### src/rtl/ring_pkg.sv
// ============================================================================
//  Module      : ring_pkg
//  Description : Shared types and packet field layout for the ring router.
//  Revision    : 1.0 - initial release
// ============================================================================
`default_nettype none

package ring_pkg;

   localparam int PACKET_SIZE_DEF = 49;
   localparam int VALID_BIT       = PACKET_SIZE_DEF - 1;

   // Lower packet fields: destination, source, then a 32-bit timestamp.
   localparam int DST_OFS = 0;
   localparam int SRC_OFS = 8;
   localparam int TS_OFS  = 16;

   localparam int STARVE_CNT_W = 8;

   typedef enum logic [0:0] {
      NORMAL  = 1'b0,
      STARVED = 1'b1
   } arb_state_t;

endpackage

`default_nettype wire

### src/rtl/ring_arb_stats.sv
// ============================================================================
//  Module      : ring_arb_stats
//  Description : Grant and stall statistics counters for ring_link_arbiter.
//  Revision    : 1.0 - initial release
// ============================================================================
`default_nettype none

module ring_arb_stats (
   input  logic        clk,
   input  logic        rst_n,
   input  logic        transit_pop,
   input  logic        inject_pop,
   input  logic        stall,
   output logic [31:0] grant_transit_cnt,
   output logic [31:0] grant_inject_cnt,
   output logic [31:0] stall_cnt
);

   always_ff @(posedge clk or negedge rst_n) begin
      if (!rst_n) begin
         grant_transit_cnt <= '0;
         grant_inject_cnt  <= '0;
         stall_cnt         <= '0;
      end else begin
         if (transit_pop) grant_transit_cnt <= grant_transit_cnt + 32'd1;
         if (inject_pop)  grant_inject_cnt  <= grant_inject_cnt + 32'd1;
         if (stall)       stall_cnt         <= stall_cnt + 32'd1;
      end
   end

endmodule

`default_nettype wire

### src/rtl/ring_link_arbiter.sv
// ============================================================================
//  Module      : ring_link_arbiter
//  Description : Transit-priority output-link arbiter with injection
//                starvation guard. Optional statistics via RING_ARB_STATS_EN.
//  Revision    : 1.0 - initial release
// ============================================================================
`default_nettype none

module ring_link_arbiter
   import ring_pkg::*;
#(
   parameter int PACKET_SIZE  = PACKET_SIZE_DEF,
   parameter int STARVE_LIMIT = 4
) (
   input  logic                   clk,
   input  logic                   rst_n,
   input  logic [PACKET_SIZE-1:0] transit_pkt,
   input  logic                   transit_valid,
   output logic                   transit_pop,
   input  logic [PACKET_SIZE-1:0] inject_pkt,
   input  logic                   inject_valid,
   output logic                   inject_pop,
   input  logic                   backpressure_rd,
   output logic [PACKET_SIZE-1:0] link_out
`ifdef RING_ARB_STATS_EN
   ,
   output logic [31:0]            grant_transit_cnt,
   output logic [31:0]            grant_inject_cnt,
   output logic [31:0]            stall_cnt
`endif
);

   localparam logic [STARVE_CNT_W-1:0] C_LIMIT = STARVE_CNT_W'(STARVE_LIMIT);

   arb_state_t              r_state;
   logic [STARVE_CNT_W-1:0] r_starve_cnt;

   arb_state_t              w_state_nxt;
   logic [STARVE_CNT_W-1:0] w_cnt_nxt;
   logic                    w_grant_t;
   logic                    w_grant_i;

   always_comb begin
      w_grant_t   = 1'b0;
      w_grant_i   = 1'b0;
      w_state_nxt = r_state;
      w_cnt_nxt   = r_starve_cnt;
      if (!backpressure_rd) begin
         if (r_state == STARVED && inject_valid) begin
            w_grant_i   = 1'b1;
            w_cnt_nxt   = '0;
            w_state_nxt = NORMAL;
         end else begin
            // NORMAL rules; a STARVED state with an empty queue also lands here.
            w_state_nxt = NORMAL;
            w_cnt_nxt   = '0;
            if (transit_valid) begin
               w_grant_t = 1'b1;
               if (r_state == NORMAL && inject_valid) begin
                  w_cnt_nxt = (r_starve_cnt >= C_LIMIT) ? C_LIMIT
                                                        : r_starve_cnt + 1'b1;
                  if (w_cnt_nxt == C_LIMIT) w_state_nxt = STARVED;
               end
            end else if (inject_valid) begin
               w_grant_i = 1'b1;
            end
         end
      end
   end

   assign transit_pop = w_grant_t & rst_n;
   assign inject_pop  = w_grant_i & rst_n;

   always_ff @(posedge clk or negedge rst_n) begin
      if (!rst_n) begin
         r_state      <= NORMAL;
         r_starve_cnt <= '0;
         link_out     <= '0;
      end else begin
         r_state      <= w_state_nxt;
         r_starve_cnt <= w_cnt_nxt;
         if (w_grant_t)
            link_out <= {1'b1, transit_pkt[PACKET_SIZE-2:0]};
         else if (w_grant_i)
            link_out <= {1'b1, inject_pkt[PACKET_SIZE-2:0]};
         else
            link_out <= '0;
      end
   end

`ifdef RING_ARB_STATS_EN
   logic w_stall;
   assign w_stall = backpressure_rd & (transit_valid | inject_valid);

   ring_arb_stats u_stats (
      .clk               (clk),
      .rst_n             (rst_n),
      .transit_pop       (transit_pop),
      .inject_pop        (inject_pop),
      .stall             (w_stall),
      .grant_transit_cnt (grant_transit_cnt),
      .grant_inject_cnt  (grant_inject_cnt),
      .stall_cnt         (stall_cnt)
   );
`endif

endmodule

`default_nettype wire

### config.mk
export PLATFORM = ihp-sg13g2
export DESIGN_NAME = ring_link_arbiter
export DESIGN_NICKNAME = d
export VERILOG_FILES = /design/src/rtl/ring_pkg.sv /design/src/rtl/ring_arb_stats.sv /design/src/rtl/ring_link_arbiter.sv
export SDC_FILE = /design/constraint.sdc
export NUM_CORES = 1
export LEC_CHECK = 0
export BUFFER_PORTS_ARGS = -buffer_cell sg13g2_buf_2
export CORE_MARGIN = 18
export CORE_UTILIZATION = 25
export CTS_BUF_LIST = sg13g2_buf_4 sg13g2_buf_8
export DETAILED_ROUTE_END_ITERATION = 7
export GPL_TIMING_DRIVEN = 0
export SLEW_MARGIN = 10
export SYNTH_ARGS = -nofsm -noshare
export SYNTH_HDL_FRONTEND = slang
export SYNTH_SLANG_ARGS = --single-unit
### constraint.sdc
create_clock -name clk -period 2.35 [get_ports clk]
set_input_delay 0 -clock clk [delete_from_list [all_inputs] [get_ports clk]]
set_output_delay 0 -clock clk [all_outputs]
set_load 0.005 [all_outputs]
### ihp-sg13g2_excerpts/config.mk
# Some lines of ihp-sg13g2/config.mk
# The design's config.mk overrides what is set with ?=.
export DONT_USE_CELLS += \
sg13g2_lgcp_1 \
sg13g2_sighold \
sg13g2_slgcp_1 \
sg13g2_dfrbp_2
export IO_PLACER_V ?= Metal2
export IO_PLACER_H ?= Metal3
export CORE_MARGIN ?= 17.5
export PLACE_DENSITY ?= 0.65
export MIN_ROUTING_LAYER    ?= Metal2
export MAX_ROUTING_LAYER    ?= Metal5
### ihp-sg13g2_excerpts/tech.lef
# Some lines of ihp-sg13g2/lef/sg13g2_tech.lef
LAYER Metal1
  TYPE ROUTING ;
  DIRECTION HORIZONTAL ;
  PITCH 0.42 ;
  WIDTH 0.16 ;
END Metal1
LAYER Metal2
  TYPE ROUTING ;
  DIRECTION VERTICAL ;
  PITCH 0.48 ;
  WIDTH 0.20 ;
END Metal2
LAYER Metal3
  TYPE ROUTING ;
  DIRECTION HORIZONTAL ;
  PITCH 0.42 ;
  WIDTH 0.20 ;
END Metal3
LAYER Metal4
  TYPE ROUTING ;
  DIRECTION VERTICAL ;
  PITCH 0.48 ;
  WIDTH 0.20 ;
END Metal4
LAYER Metal5
  TYPE ROUTING ;
  DIRECTION HORIZONTAL ;
  PITCH 0.42 ;
  WIDTH 0.20 ;
END Metal5
# Some lines of ihp-sg13g2/lef/sg13g2_stdcell.lef
SITE CoreSite
  CLASS CORE ;
  SIZE 0.48 BY 3.78 ;
END CoreSite
### ihp-sg13g2_excerpts/setRC.tcl
# Some lines of ihp-sg13g2/setRC.tcl
# Resistance in kohm and capacitance in pF, per um of wire. Final timing uses extracted values instead.
set_layer_rc -layer Metal2 -resistance 2.53519E-03 -capacitance 1.69121E-04
set_layer_rc -layer Metal3 -resistance 1.54329E-03 -capacitance 1.82832E-04
set_layer_rc -layer Metal4 -resistance 6.31424E-04 -capacitance 1.66454E-04
set_layer_rc -layer Metal5 -resistance 6.84051E-04 -capacitance 8.57431E-05
set_wire_rc -signal -resistance 2.07259E-03 -capacitance 1.73072E-04
set_wire_rc -clock -resistance 2.48603E-03 -capacitance 1.44812E-04
### ihp-sg13g2_excerpts/cells.lib
/* Excerpt of the cell library that the flow read, with its values unchanged. It holds, for a
   selection of cell families, the type with the most instances after synthesis of run 1. It also
   covers part of the worst setup path after synthesis of run 1. Delay tables are given for some
   arcs of that path. Other cells, attributes and tables are omitted. */
/* ihp-sg13g2/lib/sg13g2_stdcell_typ_1p20V_25C.lib */
library (sg13g2_stdcell_typ_1p20V_25C) {
  delay_model : table_lookup;
  capacitive_load_unit (1,pf);
  leakage_power_unit : "1pW";
  time_unit : "1ns";
  voltage_unit : "1V";
  nom_temperature : 25;
  nom_voltage : 1.2;
  operating_conditions (sg13g2_stdcell_typ_1p20V_25C) {
    process : 1;
    temperature : 25;
    voltage : 1.2;
  }
  lu_table_template (TIMING_DELAY_7x7ds1) {
    variable_1 : input_net_transition;
    variable_2 : total_output_net_capacitance;
  }
  cell (sg13g2_a21oi_1) {
    area : 9.072;
    cell_leakage_power : 114.477;
    pin (Y) {
      direction : "output";
      function : "!((A1*A2)+B1)";
      max_capacitance : 0.3;
    }
    pin (A1) {
      direction : "input";
      capacitance : 0.00301392;
      rise_capacitance : 0.00298592;
      fall_capacitance : 0.00304192;
    }
    pin (A2) {
      direction : "input";
      capacitance : 0.00304949;
      rise_capacitance : 0.00309582;
      fall_capacitance : 0.00300316;
    }
    pin (B1) {
      direction : "input";
      capacitance : 0.00287829;
      rise_capacitance : 0.0029488;
      fall_capacitance : 0.00280779;
    }
  }
  cell (sg13g2_buf_1) {
    area : 7.2576;
    cell_leakage_power : 110.317;
    pin (X) {
      direction : "output";
      function : "A";
      max_capacitance : 0.3;
    }
    pin (A) {
      direction : "input";
      capacitance : 0.00226339;
      rise_capacitance : 0.00229273;
      fall_capacitance : 0.00223405;
    }
  }
  cell (sg13g2_buf_8) {
    area : 23.5872;
    pin (X) {
      direction : "output";
      function : "A";
      max_capacitance : 2.4;
      timing () {
        related_pin : "A";
        timing_sense : positive_unate;
        timing_type : combinational;
        cell_rise (TIMING_DELAY_7x7ds1) {
          index_1 ("0.0186, 0.0966, 0.174, 0.3294, 0.6408, 1.263, 2.5074");
          index_2 ("0.001, 0.1872, 0.312, 0.5184, 0.864, 1.44, 2.4");
          values ( \
            "0.0558704, 0.128711, 0.172578, 0.244419, 0.365035, 0.565099, 0.898737", \
            "0.0936785, 0.167695, 0.211413, 0.283443, 0.403843, 0.604508, 0.938082", \
            "0.118276, 0.194256, 0.23788, 0.309986, 0.430223, 0.630608, 0.964049", \
            "0.153844, 0.234287, 0.277558, 0.348997, 0.468887, 0.668695, 1.00243", \
            "0.202884, 0.292883, 0.335451, 0.406911, 0.526009, 0.725633, 1.05896", \
            "0.269509, 0.377137, 0.419155, 0.489546, 0.608051, 0.806617, 1.13888", \
            "0.359444, 0.487487, 0.536873, 0.606497, 0.725066, 0.923544, 1.25452" \
          );
        }
      }
    }
    pin (A) {
      direction : "input";
      capacitance : 0.00856578;
      rise_capacitance : 0.00870885;
      fall_capacitance : 0.00842272;
    }
  }
  cell (sg13g2_dfrbpq_1) {
    area : 48.9888;
    cell_leakage_power : 510.516;
    pin (Q) {
      direction : "output";
      function : "IQ";
      max_capacitance : 0.3;
    }
    pin (CLK) {
      direction : "input";
      capacitance : 0.00276968;
      rise_capacitance : 0.00296935;
      fall_capacitance : 0.00253673;
    }
    pin (D) {
      direction : "input";
      capacitance : 0.00141962;
      rise_capacitance : 0.00140953;
      fall_capacitance : 0.00142972;
    }
    pin (RESET_B) {
      direction : "input";
      capacitance : 0.00508666;
      rise_capacitance : 0.00509659;
      fall_capacitance : 0.00507838;
    }
    ff (IQ,IQN) {
      clear : "RESET_B'";
      clocked_on : "CLK";
      next_state : "D";
    }
  }
  cell (sg13g2_nand2b_2) {
    area : 14.5152;
    pin (Y) {
      direction : "output";
      function : "!(!A_N*B)";
      max_capacitance : 0.6;
      timing () {
        related_pin : "A_N";
        timing_sense : positive_unate;
        timing_type : combinational;
        cell_rise (TIMING_DELAY_7x7ds1) {
          index_1 ("0.0186, 0.0966, 0.174, 0.3294, 0.6408, 1.263, 2.5074");
          index_2 ("0.001, 0.0468, 0.078, 0.1296, 0.216, 0.36, 0.6");
          values ( \
            "0.0679004, 0.13623, 0.179769, 0.251552, 0.371601, 0.570745, 0.902864", \
            "0.107314, 0.176272, 0.219833, 0.291523, 0.411156, 0.610886, 0.943022", \
            "0.133942, 0.204032, 0.247426, 0.319054, 0.438709, 0.63826, 0.970171", \
            "0.172589, 0.24539, 0.288625, 0.359612, 0.479198, 0.677945, 1.0105", \
            "0.227716, 0.306691, 0.349367, 0.420226, 0.53914, 0.737793, 1.06937", \
            "0.300297, 0.393859, 0.437776, 0.508459, 0.626295, 0.824276, 1.15468", \
            "0.395982, 0.512954, 0.56183, 0.633135, 0.750151, 0.946037, 1.2761" \
          );
        }
      }
    }
    pin (A_N) {
      direction : "input";
      capacitance : 0.00219968;
      rise_capacitance : 0.00223209;
      fall_capacitance : 0.00216728;
    }
    pin (B) {
      direction : "input";
      capacitance : 0.00561566;
      rise_capacitance : 0.00570838;
      fall_capacitance : 0.00552294;
    }
  }
  cell (sg13g2_nand3_1) {
    area : 9.072;
    cell_leakage_power : 87.1848;
    pin (Y) {
      direction : "output";
      function : "!(A*B*C)";
      max_capacitance : 0.3;
    }
    pin (A) {
      direction : "input";
      capacitance : 0.00287977;
      rise_capacitance : 0.00291574;
      fall_capacitance : 0.0028438;
    }
    pin (B) {
      direction : "input";
      capacitance : 0.00300949;
      rise_capacitance : 0.00311491;
      fall_capacitance : 0.00290407;
    }
    pin (C) {
      direction : "input";
      capacitance : 0.00297917;
      rise_capacitance : 0.00310025;
      fall_capacitance : 0.00285809;
    }
  }
}
Cells and area after synthesis of run 1, for the excerpt's cell types
Instances and area
  nand3_1: number 97, area of all instances 880.0 um^2
  dfrbpq_1: number 52, area of all instances 2547.4 um^2
  a21oi_1: number 48, area of all instances 435.5 um^2
  buf_1: number 16, area of all instances 116.1 um^2
  buf_8: number 6, area of all instances 141.5 um^2
  nand2b_2: number 1, area of all instances 14.5 um^2
  other types (11): number 22, area of all instances 217.7 um^2
  all cells: number 242, area of all instances 4352.7 um^2

Cell delays on the worst setup path before layout of run 1
No wires, ideal clock.
Launch
  path kind: reg2reg
  launch clock arrival: 0.0000 ns
Arc by arc
  dfrbpq_1: timing arc CLK->Q, edge in and out rise->rise, input slew 0.0000 ns, output load 0.0135 pF, arc delay 0.1838 ns
  nand2b_2: timing arc A_N->Y, edge in and out rise->rise, input slew 0.0653 ns, output load 0.0087 pF, arc delay 0.1030 ns
  buf_8: timing arc A->X, edge in and out rise->rise, input slew 0.0371 ns, output load 0.0167 pF, arc delay 0.0710 ns
  buf_8: timing arc A->X, edge in and out rise->rise, input slew 0.0228 ns, output load 0.0366 pF, arc delay 0.0718 ns
  buf_8: timing arc A->X, edge in and out rise->rise, input slew 0.0317 ns, output load 0.0304 pF, arc delay 0.0738 ns
  nand3_1: timing arc C->Y, edge in and out rise->fall, input slew 0.0292 ns, output load 0.0030 pF, arc delay 0.0730 ns
  a21oi_1: timing arc A1->Y, edge in and out fall->rise, input slew 0.0685 ns, output load 0.0014 pF, arc delay 0.0659 ns
At the end point
  arrival time: 0.6424 ns
  required time: 2.2238 ns
  setup slack: 1.5814 ns

==> flow_metrics.tcl, run 1 <==
set metrics [dict create \
    metal4_length_um 316 \
    start_util_pct 25.8 \
    fillCellCount 1022 \
    grt_overflow 0 \
    grt_max_degree 9 \
    finalNetCount 635 \
    h-tree-depth 3 \
    numCtsBuffers 9 \
    drt_wl_total_um 16000 \
    die_area_mm2 0.0282 \
    rsz0062_at_grt "false" \
    grt_pass1_vias 3062 \
    required_ps 2470 \
    fin_tns_setup_ps 0 \
    clock.fmax_mhz 594 \
    synth.avg_cell_area_um2 18.0 \
    startpoint_type "register" \
    gr-usage-metal4_pct 0 \
    synthCells 242 \
    ys_top_cells_by_area "dfrbpq_1, nand3_1, a21oi_1, buf_8, buf_1" \
    routed_via_density 5.49 \
    worstPathArrival_ps 1810 \
    clock_sinks 52 \
    syn-cell-area_mm2 0.00435 \
    cts_tree "done" \
    holdWs_ps 44.5 \
    diodes 0 \
    pre_cts_ws_ps 1050 \
    leakage_nw 641 \
    area_growth_pct 76.4 \
    coreArea_mm2 0.0169 \
    synth.distinct_cells 17 \
    crit_type "register to register" \
    synth_nets 345 \
    yosysTopAreaCell "dfrbpq_1" \
    grt_usage_pct 7.66 \
    drc 0 \
    antenna_found_initial 0 \
    hold_path.class "input pin to register" \
    num_rows 34 \
    drtAntennaViolNets 0 \
    hold_viol 0 \
    clkSlewWorstSetupHoldPaths_ps 50 \
    status "complete, no violations" \
    yosys_warnings 1 \
    grt_pass1_wl_um 23700 \
    busiest_layer "Metal2" \
    tightest_slew_ps 247 \
    dp_hpwl_um 11600 \
    clock_latency_ps 240 \
    metal3_length_um 6270 \
    vias 2933 \
    peakVddDrop_uv 3100 \
    place_area_mm2 0.00594 \
    maxSlewViolCount 0 \
    drt-initial-drc-count 123 \
    cts_buffer_depth 2 \
    drt-pass1-iter-count 5 \
    n_tap_cell 0 \
    setup_ws_ps 666 \
    power_density_mw_per_mm2 249 \
    fin_area_mm2 0.00768 \
    cts.root.buffer_cell "buf_4" \
    finalCritPeriodShare_pct 71.7 \
    metal2_length_um 9380 \
    synth_seq_cells 52 \
    fin_skew_ps 3.70 \
    synthDominantCellAreaShare_pct 58.5 \
    seq_area_frac_synth_pct 58.5 \
    synthTopCellsByCount "nand3_1, dfrbpq_1, a21oi_1" \
    fp.dieH_um 168 \
    use_metal3_pct 10.9 \
    use_metal2_pct 21.0 \
    wl_per_cell_um 29.9 \
    io_buffers 148 \
    gp_congestion 0.543 \
    synth.most_common_cell "nand3_1" \
    maxCapViolations 0 \
    cp_max_fo 8 \
    pin_count 154 \
    period_needed_ps 1680 \
    drive_gt1_share_pct 32.2 \
    finalSetupViolCount 0 \
    cp-end-kind "register" \
    drv_fanout 0 \
    die_w_um 168 \
    synth-main-ff-cell "dfrbpq_1" \
    relSlewSlack_pct 90.1 \
]
-- repair_timing --
action	CTS	global route
endpoints found under the hold margin	48	1
setup buffers	0	0
endpoints found under the setup margin	0	0
hold buffers	96	1
resized for setup	0	0
-- cell families (layout without fill, tap and decap cells) --
kind of cell	Yosys count	after routing	share of synthesized area, %
simple gates	107	107	22.8
flops	52	52	58.5
buf+inv	31	323	7.75
compound gates	52	52	10.9
-- power by group --
| part | internal [mW] | switching, mW |
|---|---|---|
| logic | 0.193 | 0.119 |
| clock network | 0.147 | 0.203 |
| registers | 1.24 | 0.00876 |
| total | 1.58 | 0.331 |
-- final timing paths --
kind	start	slack, ps	endpoint	cells past startpoint
worst min-delay path	inject_valid	40	r_starve_cnt[2]$_DFFE_PN0N_	3
worst max register to register	r_starve_cnt[2]$_DFFE_PN0N_	670	link_out[42]$_DFF_PN0_	9
worst min register to register	r_starve_cnt[1]$_DFFE_PN0N_	330	r_starve_cnt[2]$_DFFE_PN0N_	2
worst max-delay path	r_starve_cnt[2]$_DFFE_PN0N_	670	link_out[42]$_DFF_PN0_	9
min in group asynchronous	rst_n	280	link_out[11]$_DFF_PN0_	3
max in group asynchronous	rst_n	1690	link_out[47]$_DFF_PN0_	4
-- layout make-up --
type | instances | area [um2] | share of cell area, %
plain buffers | 29 | 327 | 4.25
clock buffers | 9 | 131 | 1.70
clock inverters | 4 | 21.8 | 0.284
inverters | 2 | 10.9 | 0.142
multi-input cells | 159 | 1470 | 19.1
flip-flops and latches | 52 | 2550 | 33.2
repair buffers | 279 | 3170 | 41.3
-- per-layer routing --
metal | up-vias | part of all wire, %
Metal5 | - | 0
Metal1 | 1492 | -
Metal4 | 0 | 2.0
Metal3 | 66 | 39
Metal2 | 1375 | 59
-- critical path, stage by stage (launching register included) --
cell and delay [ps]:
dfrbpq_1 220, nand2b_2 110, buf_8 70, buf_8 70, buf_1 190, buf_8 130
buf_1 170, nand3_1 120, a21oi_1 90, dlygate4sd3_1 380
-- registers in the layout, summed over array words and instances (netlist names) --
name          count
link_out         49
r_starve_cnt      3
-- stage by stage --
stage / util (%) / power [mW] / std cells
after floorplan: - / 1.34 / 242
after global placement: 33.7 / 1.46 / 390
after detailed placement: 35.2 / 1.48 / 424
after CTS: 45.3 / 1.92 / 533
after global routing: 45.4 / 1.99 / 534
final: 45.4 / 1.92 / 534
-- cell usage in the layout (no fill, tap or decap), types with 2 or more instances in the layout --
master         instances
buf_2                154
nand3_1               97
dlygate4sd3_1         97
dfrbpq_1              52
buf_1                 50
a21oi_1               48
buf_4                 10
buf_8                  6
inv_1                  6
o21ai_1                3
and4_1                 2
nor2_1                 2
nand3b_1               2
No activity file was read; power rests on OpenSTA's default activity.
==> run 2: changes to the inputs <==
ABC_AREA = 1   (was not set)
clock period = 1.35 ns   (was 2.35 ns; I/O delays follow)
==> flow_metrics.tcl, run 2 <==
set metrics [dict create \
    synth.distinct_cells 13 \
    diodes 0 \
    drt-pass1-iter-count 5 \
    coreArea_mm2 0.0166 \
    h-tree-depth 3 \
    synth_nets 347 \
    top_regs "link_out x49, r_starve_cnt x3" \
    cts.root.buffer_cell "buf_4" \
    io_buffers 151 \
    crit_chain "inv_1 > nand2_2 > buf_1 > buf_2 > nand3_1 > nand2_1 > dlygate4sd3_1" \
    yosysTopAreaCell "dfrbpq_1" \
    synth_simple_gate_area_share_pct 33.2 \
    n_tap_cell 0 \
    wl_per_cell_um 27.7 \
    clock_sinks 52 \
    clock_latency_ps 240 \
    yosys_warnings 1 \
    synthTopCellsByCount "nand3_1, nand2_1, dfrbpq_1" \
    power_density_mw_per_mm2 451 \
    grt_pass1_wl_um 21700 \
    synth_comb_area_leader "simple AND/OR/NAND/NOR gates" \
    final_common_cell "buf_2" \
    numCtsBuffers 9 \
    hold_path.class "input pin to register" \
    maxSlewViolCount 0 \
    synth-main-ff-cell "dfrbpq_1" \
    fp.dieH_um 165 \
    pin_count 154 \
    hold_viol 0 \
    drv_fanout 0 \
    power_mw 3.40 \
    cp-end-kind "register" \
    yosys-mux-area-fraction_pct 0 \
    synth_compound_area_share_pct 0 \
    die_area_mm2 0.0274 \
    ys_top_cells_by_area "dfrbpq_1, nand3_1, nand2_1, buf_1, nor2_1" \
    period_needed_ps 1260 \
    fin_skew_ps 6.99 \
    num_rows 34 \
    drt_wl_total_um 14800 \
    maxCapViolations 0 \
    crit_type "register to register" \
    grt_pass1_vias 2883 \
    cts_tree "done" \
    synth_xor_area_share_pct 0.347 \
    largest_register "link_out" \
    routed_via_density 5.35 \
    min_path_cells 6 \
    finalSetupViolCount 0 \
    drc 0 \
    leakage_nw 634 \
    synthCells 244 \
    finalCritPeriodShare_pct 93.3 \
    drt-initial-drc-count 184 \
    max_stage_delay_ps 380 \
    tightest_slew_ps 256 \
    clock.fmax_mhz 794 \
    synthDominantCellAreaShare_pct 60.8 \
    fin_tns_setup_ps 0 \
    clkSlewWorstSetupHoldPaths_ps 50 \
    antenna_found_initial 0 \
    cp_max_fo 8 \
    finalNetCount 636 \
    die_w_um 165 \
    synth.avg_cell_area_um2 17.2 \
    seq_area_frac_synth_pct 60.8 \
    gp_congestion 0.535 \
    rsz0062_at_grt "false" \
    drtAntennaViolNets 0 \
    peakVddDrop_uv 4740 \
    reg2reg_depth 7 \
    drive_gt1_share_pct 33.5 \
    layout_common_cells "buf_2, dlygate4sd3_1, nand3_1" \
    cp_slowest_cell "dlygate4sd3_1" \
    relSlewSlack_pct 89.8 \
    grt_overflow 0 \
    synth.most_common_cell "nand3_1" \
    required_ps 1470 \
    postCtsSetupRepairBufs 0 \
    dp_hpwl_um 10700 \
    grt_usage_pct 7.38 \
    grt_max_degree 9 \
    start_util_pct 25.2 \
    worstPathArrival_ps 1380 \
    status "complete, no violations" \
    largest_reg_flops 49 \
    synth_seq_cells 52 \
    startpoint_type "register" \
    syn-cell-area_mm2 0.00419 \
    area_growth_pct 80.3 \
    vias 2862 \
    cts_buffer_depth 2 \
]
run 2: power breakdown:
part	total (mW)	switching (mW)	internal [mW]
Sequential	2.22	0.0216	2.20
Combinational	0.584	0.221	0.363
Clock	0.599	0.344	0.255
Total	3.40	0.586	2.82
run 2: cells by family after synthesis:
logic type,after synthesis
flip-flops,52
AND/OR/NAND/NOR,165
buffers and inverters,26
XOR/XNOR,1
run 2: path summary, 6_finish.rpt:
path	startpoint	endpoint	slack [ps]
worst max-delay path	r_starve_cnt[2]$_DFFE_PN0N_	link_out[18]$_DFF_PN0_	90
worst min-delay path	backpressure_rd	r_starve_cnt[1]$_DFFE_PN0N_	70
worst max register to register	r_starve_cnt[2]$_DFFE_PN0N_	link_out[18]$_DFF_PN0_	90
worst min register to register	r_starve_cnt[2]$_DFFE_PN0N_	r_starve_cnt[2]$_DFFE_PN0N_	350
max in group asynchronous	rst_n	link_out[21]$_DFF_PN0_	840
min in group asynchronous	rst_n	link_out[17]$_DFF_PN0_	160
run 2: area by class of cell:
class	instances	area, um2
clock inverter	4	21.8
clock buffer	9	131
inverter	6	32.7
fill	981	9040
timing repair buffer	278	3210
sequential	52	2550
multi-input combinational	166	1400
buffer	20	203
run 2: through the flow:
stage | hold WS [ps] | area (um2) | setup WS (ps) | util (%) | std cells
finish | 69.8 | 7550 | 90.4 | 45.5 | 535
global route | 81.8 | 7550 | 4.87 | 45.5 | 535
CTS | 7.96 | 7510 | 50.7 | 45.2 | 534
detailed placement | 170 | 5770 | 129 | 34.8 | 424
global placement | 169 | 5560 | 432 | 33.5 | 395
floorplan | 67.4 | 4190 | 660 | - | 244
run 2: timing repair:
action / 4_1_cts / 5_1_grt
hold buffers: 97 / 1
hold endpoints to repair: 49 / 1
setup endpoints to repair: 1 / 28
gates resized for setup: 2 / 8
run 2: worst max-delay path, delay by kind of cell (launching register included):
kind | cells | cell delay, ps
buffers and inverters | 4 | 680
and+or+nand+nor | 3 | 240
DFF | 1 | 220
run 2: per-layer routing:
layer	up-vias	track usage [%]	routed length [um]
Metal5	-	0	7
Metal2	1281	20.5	8560
Metal3	138	9.52	5380
Metal1	1441	-	-
Metal4	2	0.860	866
==> run 3: changes to the inputs <==
--- a/config.mk
+++ b/config.mk
@@ -6,5 +6,4 @@
 export NUM_CORES = 1
 export LEC_CHECK = 0
-export ABC_AREA = 1
 export BUFFER_PORTS_ARGS = -buffer_cell sg13g2_buf_2
 export CORE_MARGIN = 18
@@ -17,2 +16,3 @@
 export SYNTH_HDL_FRONTEND = slang
 export SYNTH_SLANG_ARGS = --single-unit
+export TNS_END_PERCENT = 1
==> constraint.sdc (replaced) <==
create_clock -name clk -period 1.35 [get_ports clk]
set_input_delay 0 -clock clk [delete_from_list [all_inputs] [get_ports clk]]
set_output_delay 0 -clock clk [all_outputs]
set_load 0.01 [all_outputs]
==> flow_metrics.tcl, run 3 (synthesized netlist as in run 1, its figures left out) <==
set metrics [dict create \
    p_int_mw 2.75 \
    power.switching_uw 601 \
    top_regs "link_out x49, r_starve_cnt x3" \
    wl_per_cell_um 31.0 \
    sw_frac_of_total_pct 17.9 \
    fin_tns_setup_ps 0 \
    drc 0 \
    clock.fmax_mhz 779 \
    hold_path.class "input pin to register" \
    clkPwrFrac_pct 18.3 \
    layout_common_cells "buf_2, nand3_1, dlygate4sd3_1" \
    fin_skew_ps 4.46 \
    dp_hpwl_um 11600 \
    fin_cells 533 \
    die_w_um 168 \
    power_mw 3.36 \
    metal2_length_um 9690 \
    fin_area_mm2 0.00768 \
    cp_slowest_cell "dlygate4sd3_1" \
    largest_register "link_out" \
    drv_fanout 0 \
    period_needed_ps 1280 \
    cts_buffer_depth 2 \
    numCtsBuffers 9 \
    h-tree-depth 3 \
    cp_common_cell "buf_8" \
    tightest_slew_ps 254 \
    coreArea_mm2 0.0169 \
    place_area_mm2 0.00594 \
    finalNetCount 634 \
    status "complete, no violations" \
    seqPwrFrac_pct 65.0 \
    maxSlewViolCount 0 \
    antenna_found_initial 0 \
    dpl.cell_count 424 \
    leakage_nw 642 \
    drive_gt1_share_pct 33.2 \
    cp_max_fo 8 \
    grt_usage_pct 7.92 \
    grt_overflow 0 \
    metal4_length_um 594 \
    crit_type "register to register" \
    power_density_mw_per_mm2 437 \
    cts.root.buffer_cell "buf_4" \
    drt-initial-drc-count 141 \
    peakVddDrop_uv 6100 \
    die_area_mm2 0.0282 \
    combPwrFrac_pct 16.7 \
    worstPathArrival_ps 1410 \
    fp.dieH_um 168 \
    relSlewSlack_pct 89.9 \
    grt_pass1_vias 3112 \
    metal3_length_um 6240 \
    finalSetupViolCount 0 \
    clkSlewWorstSetupHoldPaths_ps 50 \
    pin_count 154 \
    largest_reg_flops 49 \
    maxCapViolations 0 \
    setup_ws_ps 66.0 \
    n_tap_cell 0 \
    clock_latency_ps 240 \
    gp_congestion 0.543 \
    pre_cts_ws_ps 48.0 \
    final_common_cell "buf_2" \
    rsz0062_at_grt "false" \
    startpoint_type "register" \
    grt_max_degree 9 \
    max_stage_delay_ps 380 \
    area_growth_pct 76.4 \
    hold_viol 0 \
    start_util_pct 25.8 \
    cp-end-kind "register" \
    postCtsSetupRepairBufs 0 \
    required_ps 1470 \
    drt-pass1-iter-count 4 \
    r2r_setup_slack_ps 70 \
    grt_pass1_wl_um 24400 \
    io_buffers 148 \
    clock_sinks 52 \
    vias 2958 \
    finalCritPeriodShare_pct 95.1 \
    routed_via_density 5.55 \
    num_rows 34 \
    diodes 0 \
    cts_tree "done" \
    crit_chain "nand2b_2 > buf_8 > buf_8 > buf_4 > buf_8 > nand3_1 > a21oi_1 > dlygate4sd3_1" \
    drtAntennaViolNets 0 \
    drt_wl_total_um 16500 \
]
==> run 3: cell types whose count changed in the layout (fill, tap and decap cells not counted), sizes merged, moves of 3 or more <==
cell,delta
a21oi,+48
buf,+11
dlygate4sd3,-3
inv,-4
nand2,-55
nor2,-8
o21ai,+3
==> run 3: path summary, 6_finish.rpt <==
check / from / end / depth (start not counted)
max: r_starve_cnt[2]$_DFFE_PN0N_ / link_out[39]$_DFF_PN0_ / 8
min: transit_valid / r_starve_cnt[2]$_DFFE_PN0N_ / 3
max reg2reg: r_starve_cnt[2]$_DFFE_PN0N_ / link_out[39]$_DFF_PN0_ / 8
min reg2reg: r_starve_cnt[2]$_DFFE_PN0N_ / r_starve_cnt[2]$_DFFE_PN0N_ / 2
max in group asynchronous: rst_n / link_out[47]$_DFF_PN0_ / 4
min in group asynchronous: rst_n / link_out[28]$_DFF_PN0_ / 3
==> run 3: critical path, delay by kind of cell (launching register included) <==
family	cells	cell delay, ps
buffers and inverters	5	720
flip-flops	1	210
AND/OR/NAND/NOR	2	180
AO/OA/AOI/OAI	1	70
==> run 3: power groups by stage <==
stage | clock network, mW | registers (mW) | logic, mW
floorplan | 0 | 2.23 | 0.119
global placement | 0 | 2.21 | 0.349
detailed placement | 0 | 2.21 | 0.378
CTS | 0.627 | 2.18 | 0.554
global route | 0.686 | 2.18 | 0.605
finish | 0.614 | 2.18 | 0.560
==> run 3: area by class of cell <==
cell class                 instances  area [um2]
buffer                            29         327
clock buffer                       9         131
clock inverter                     4        21.8
fill                            1019        9220
inverter                           2        10.9
multi-input combinational        159        1470
sequential                        52        2550
timing repair buffer             278        3170
==> run 3: metrics by stage <==
step	hold slack [ps]	util, %
after global routing	0.308	45.4
after detailed placement	182	35.2
after floorplan	87.2	-
after global placement	181	33.7
after CTS	9.20	45.4
final	14.7	45.4
==> run 3: routing by layer <==
metal	track usage [%]	up-vias	share of wire, %
Metal1	-	1492	-
Metal2	22.0	1385	59
Metal3	10.7	81	38
Metal4	0.518	0	3.6
Metal5	0	-	0
==> run 3: repair_timing <==
action                                  4_1_cts  5_1_grt
hold buffers                                 96        0
gates resized for setup                       5        3
pin swaps                                     0        0
endpoints found under the setup margin        2        6
hold endpoints to repair                     48        0
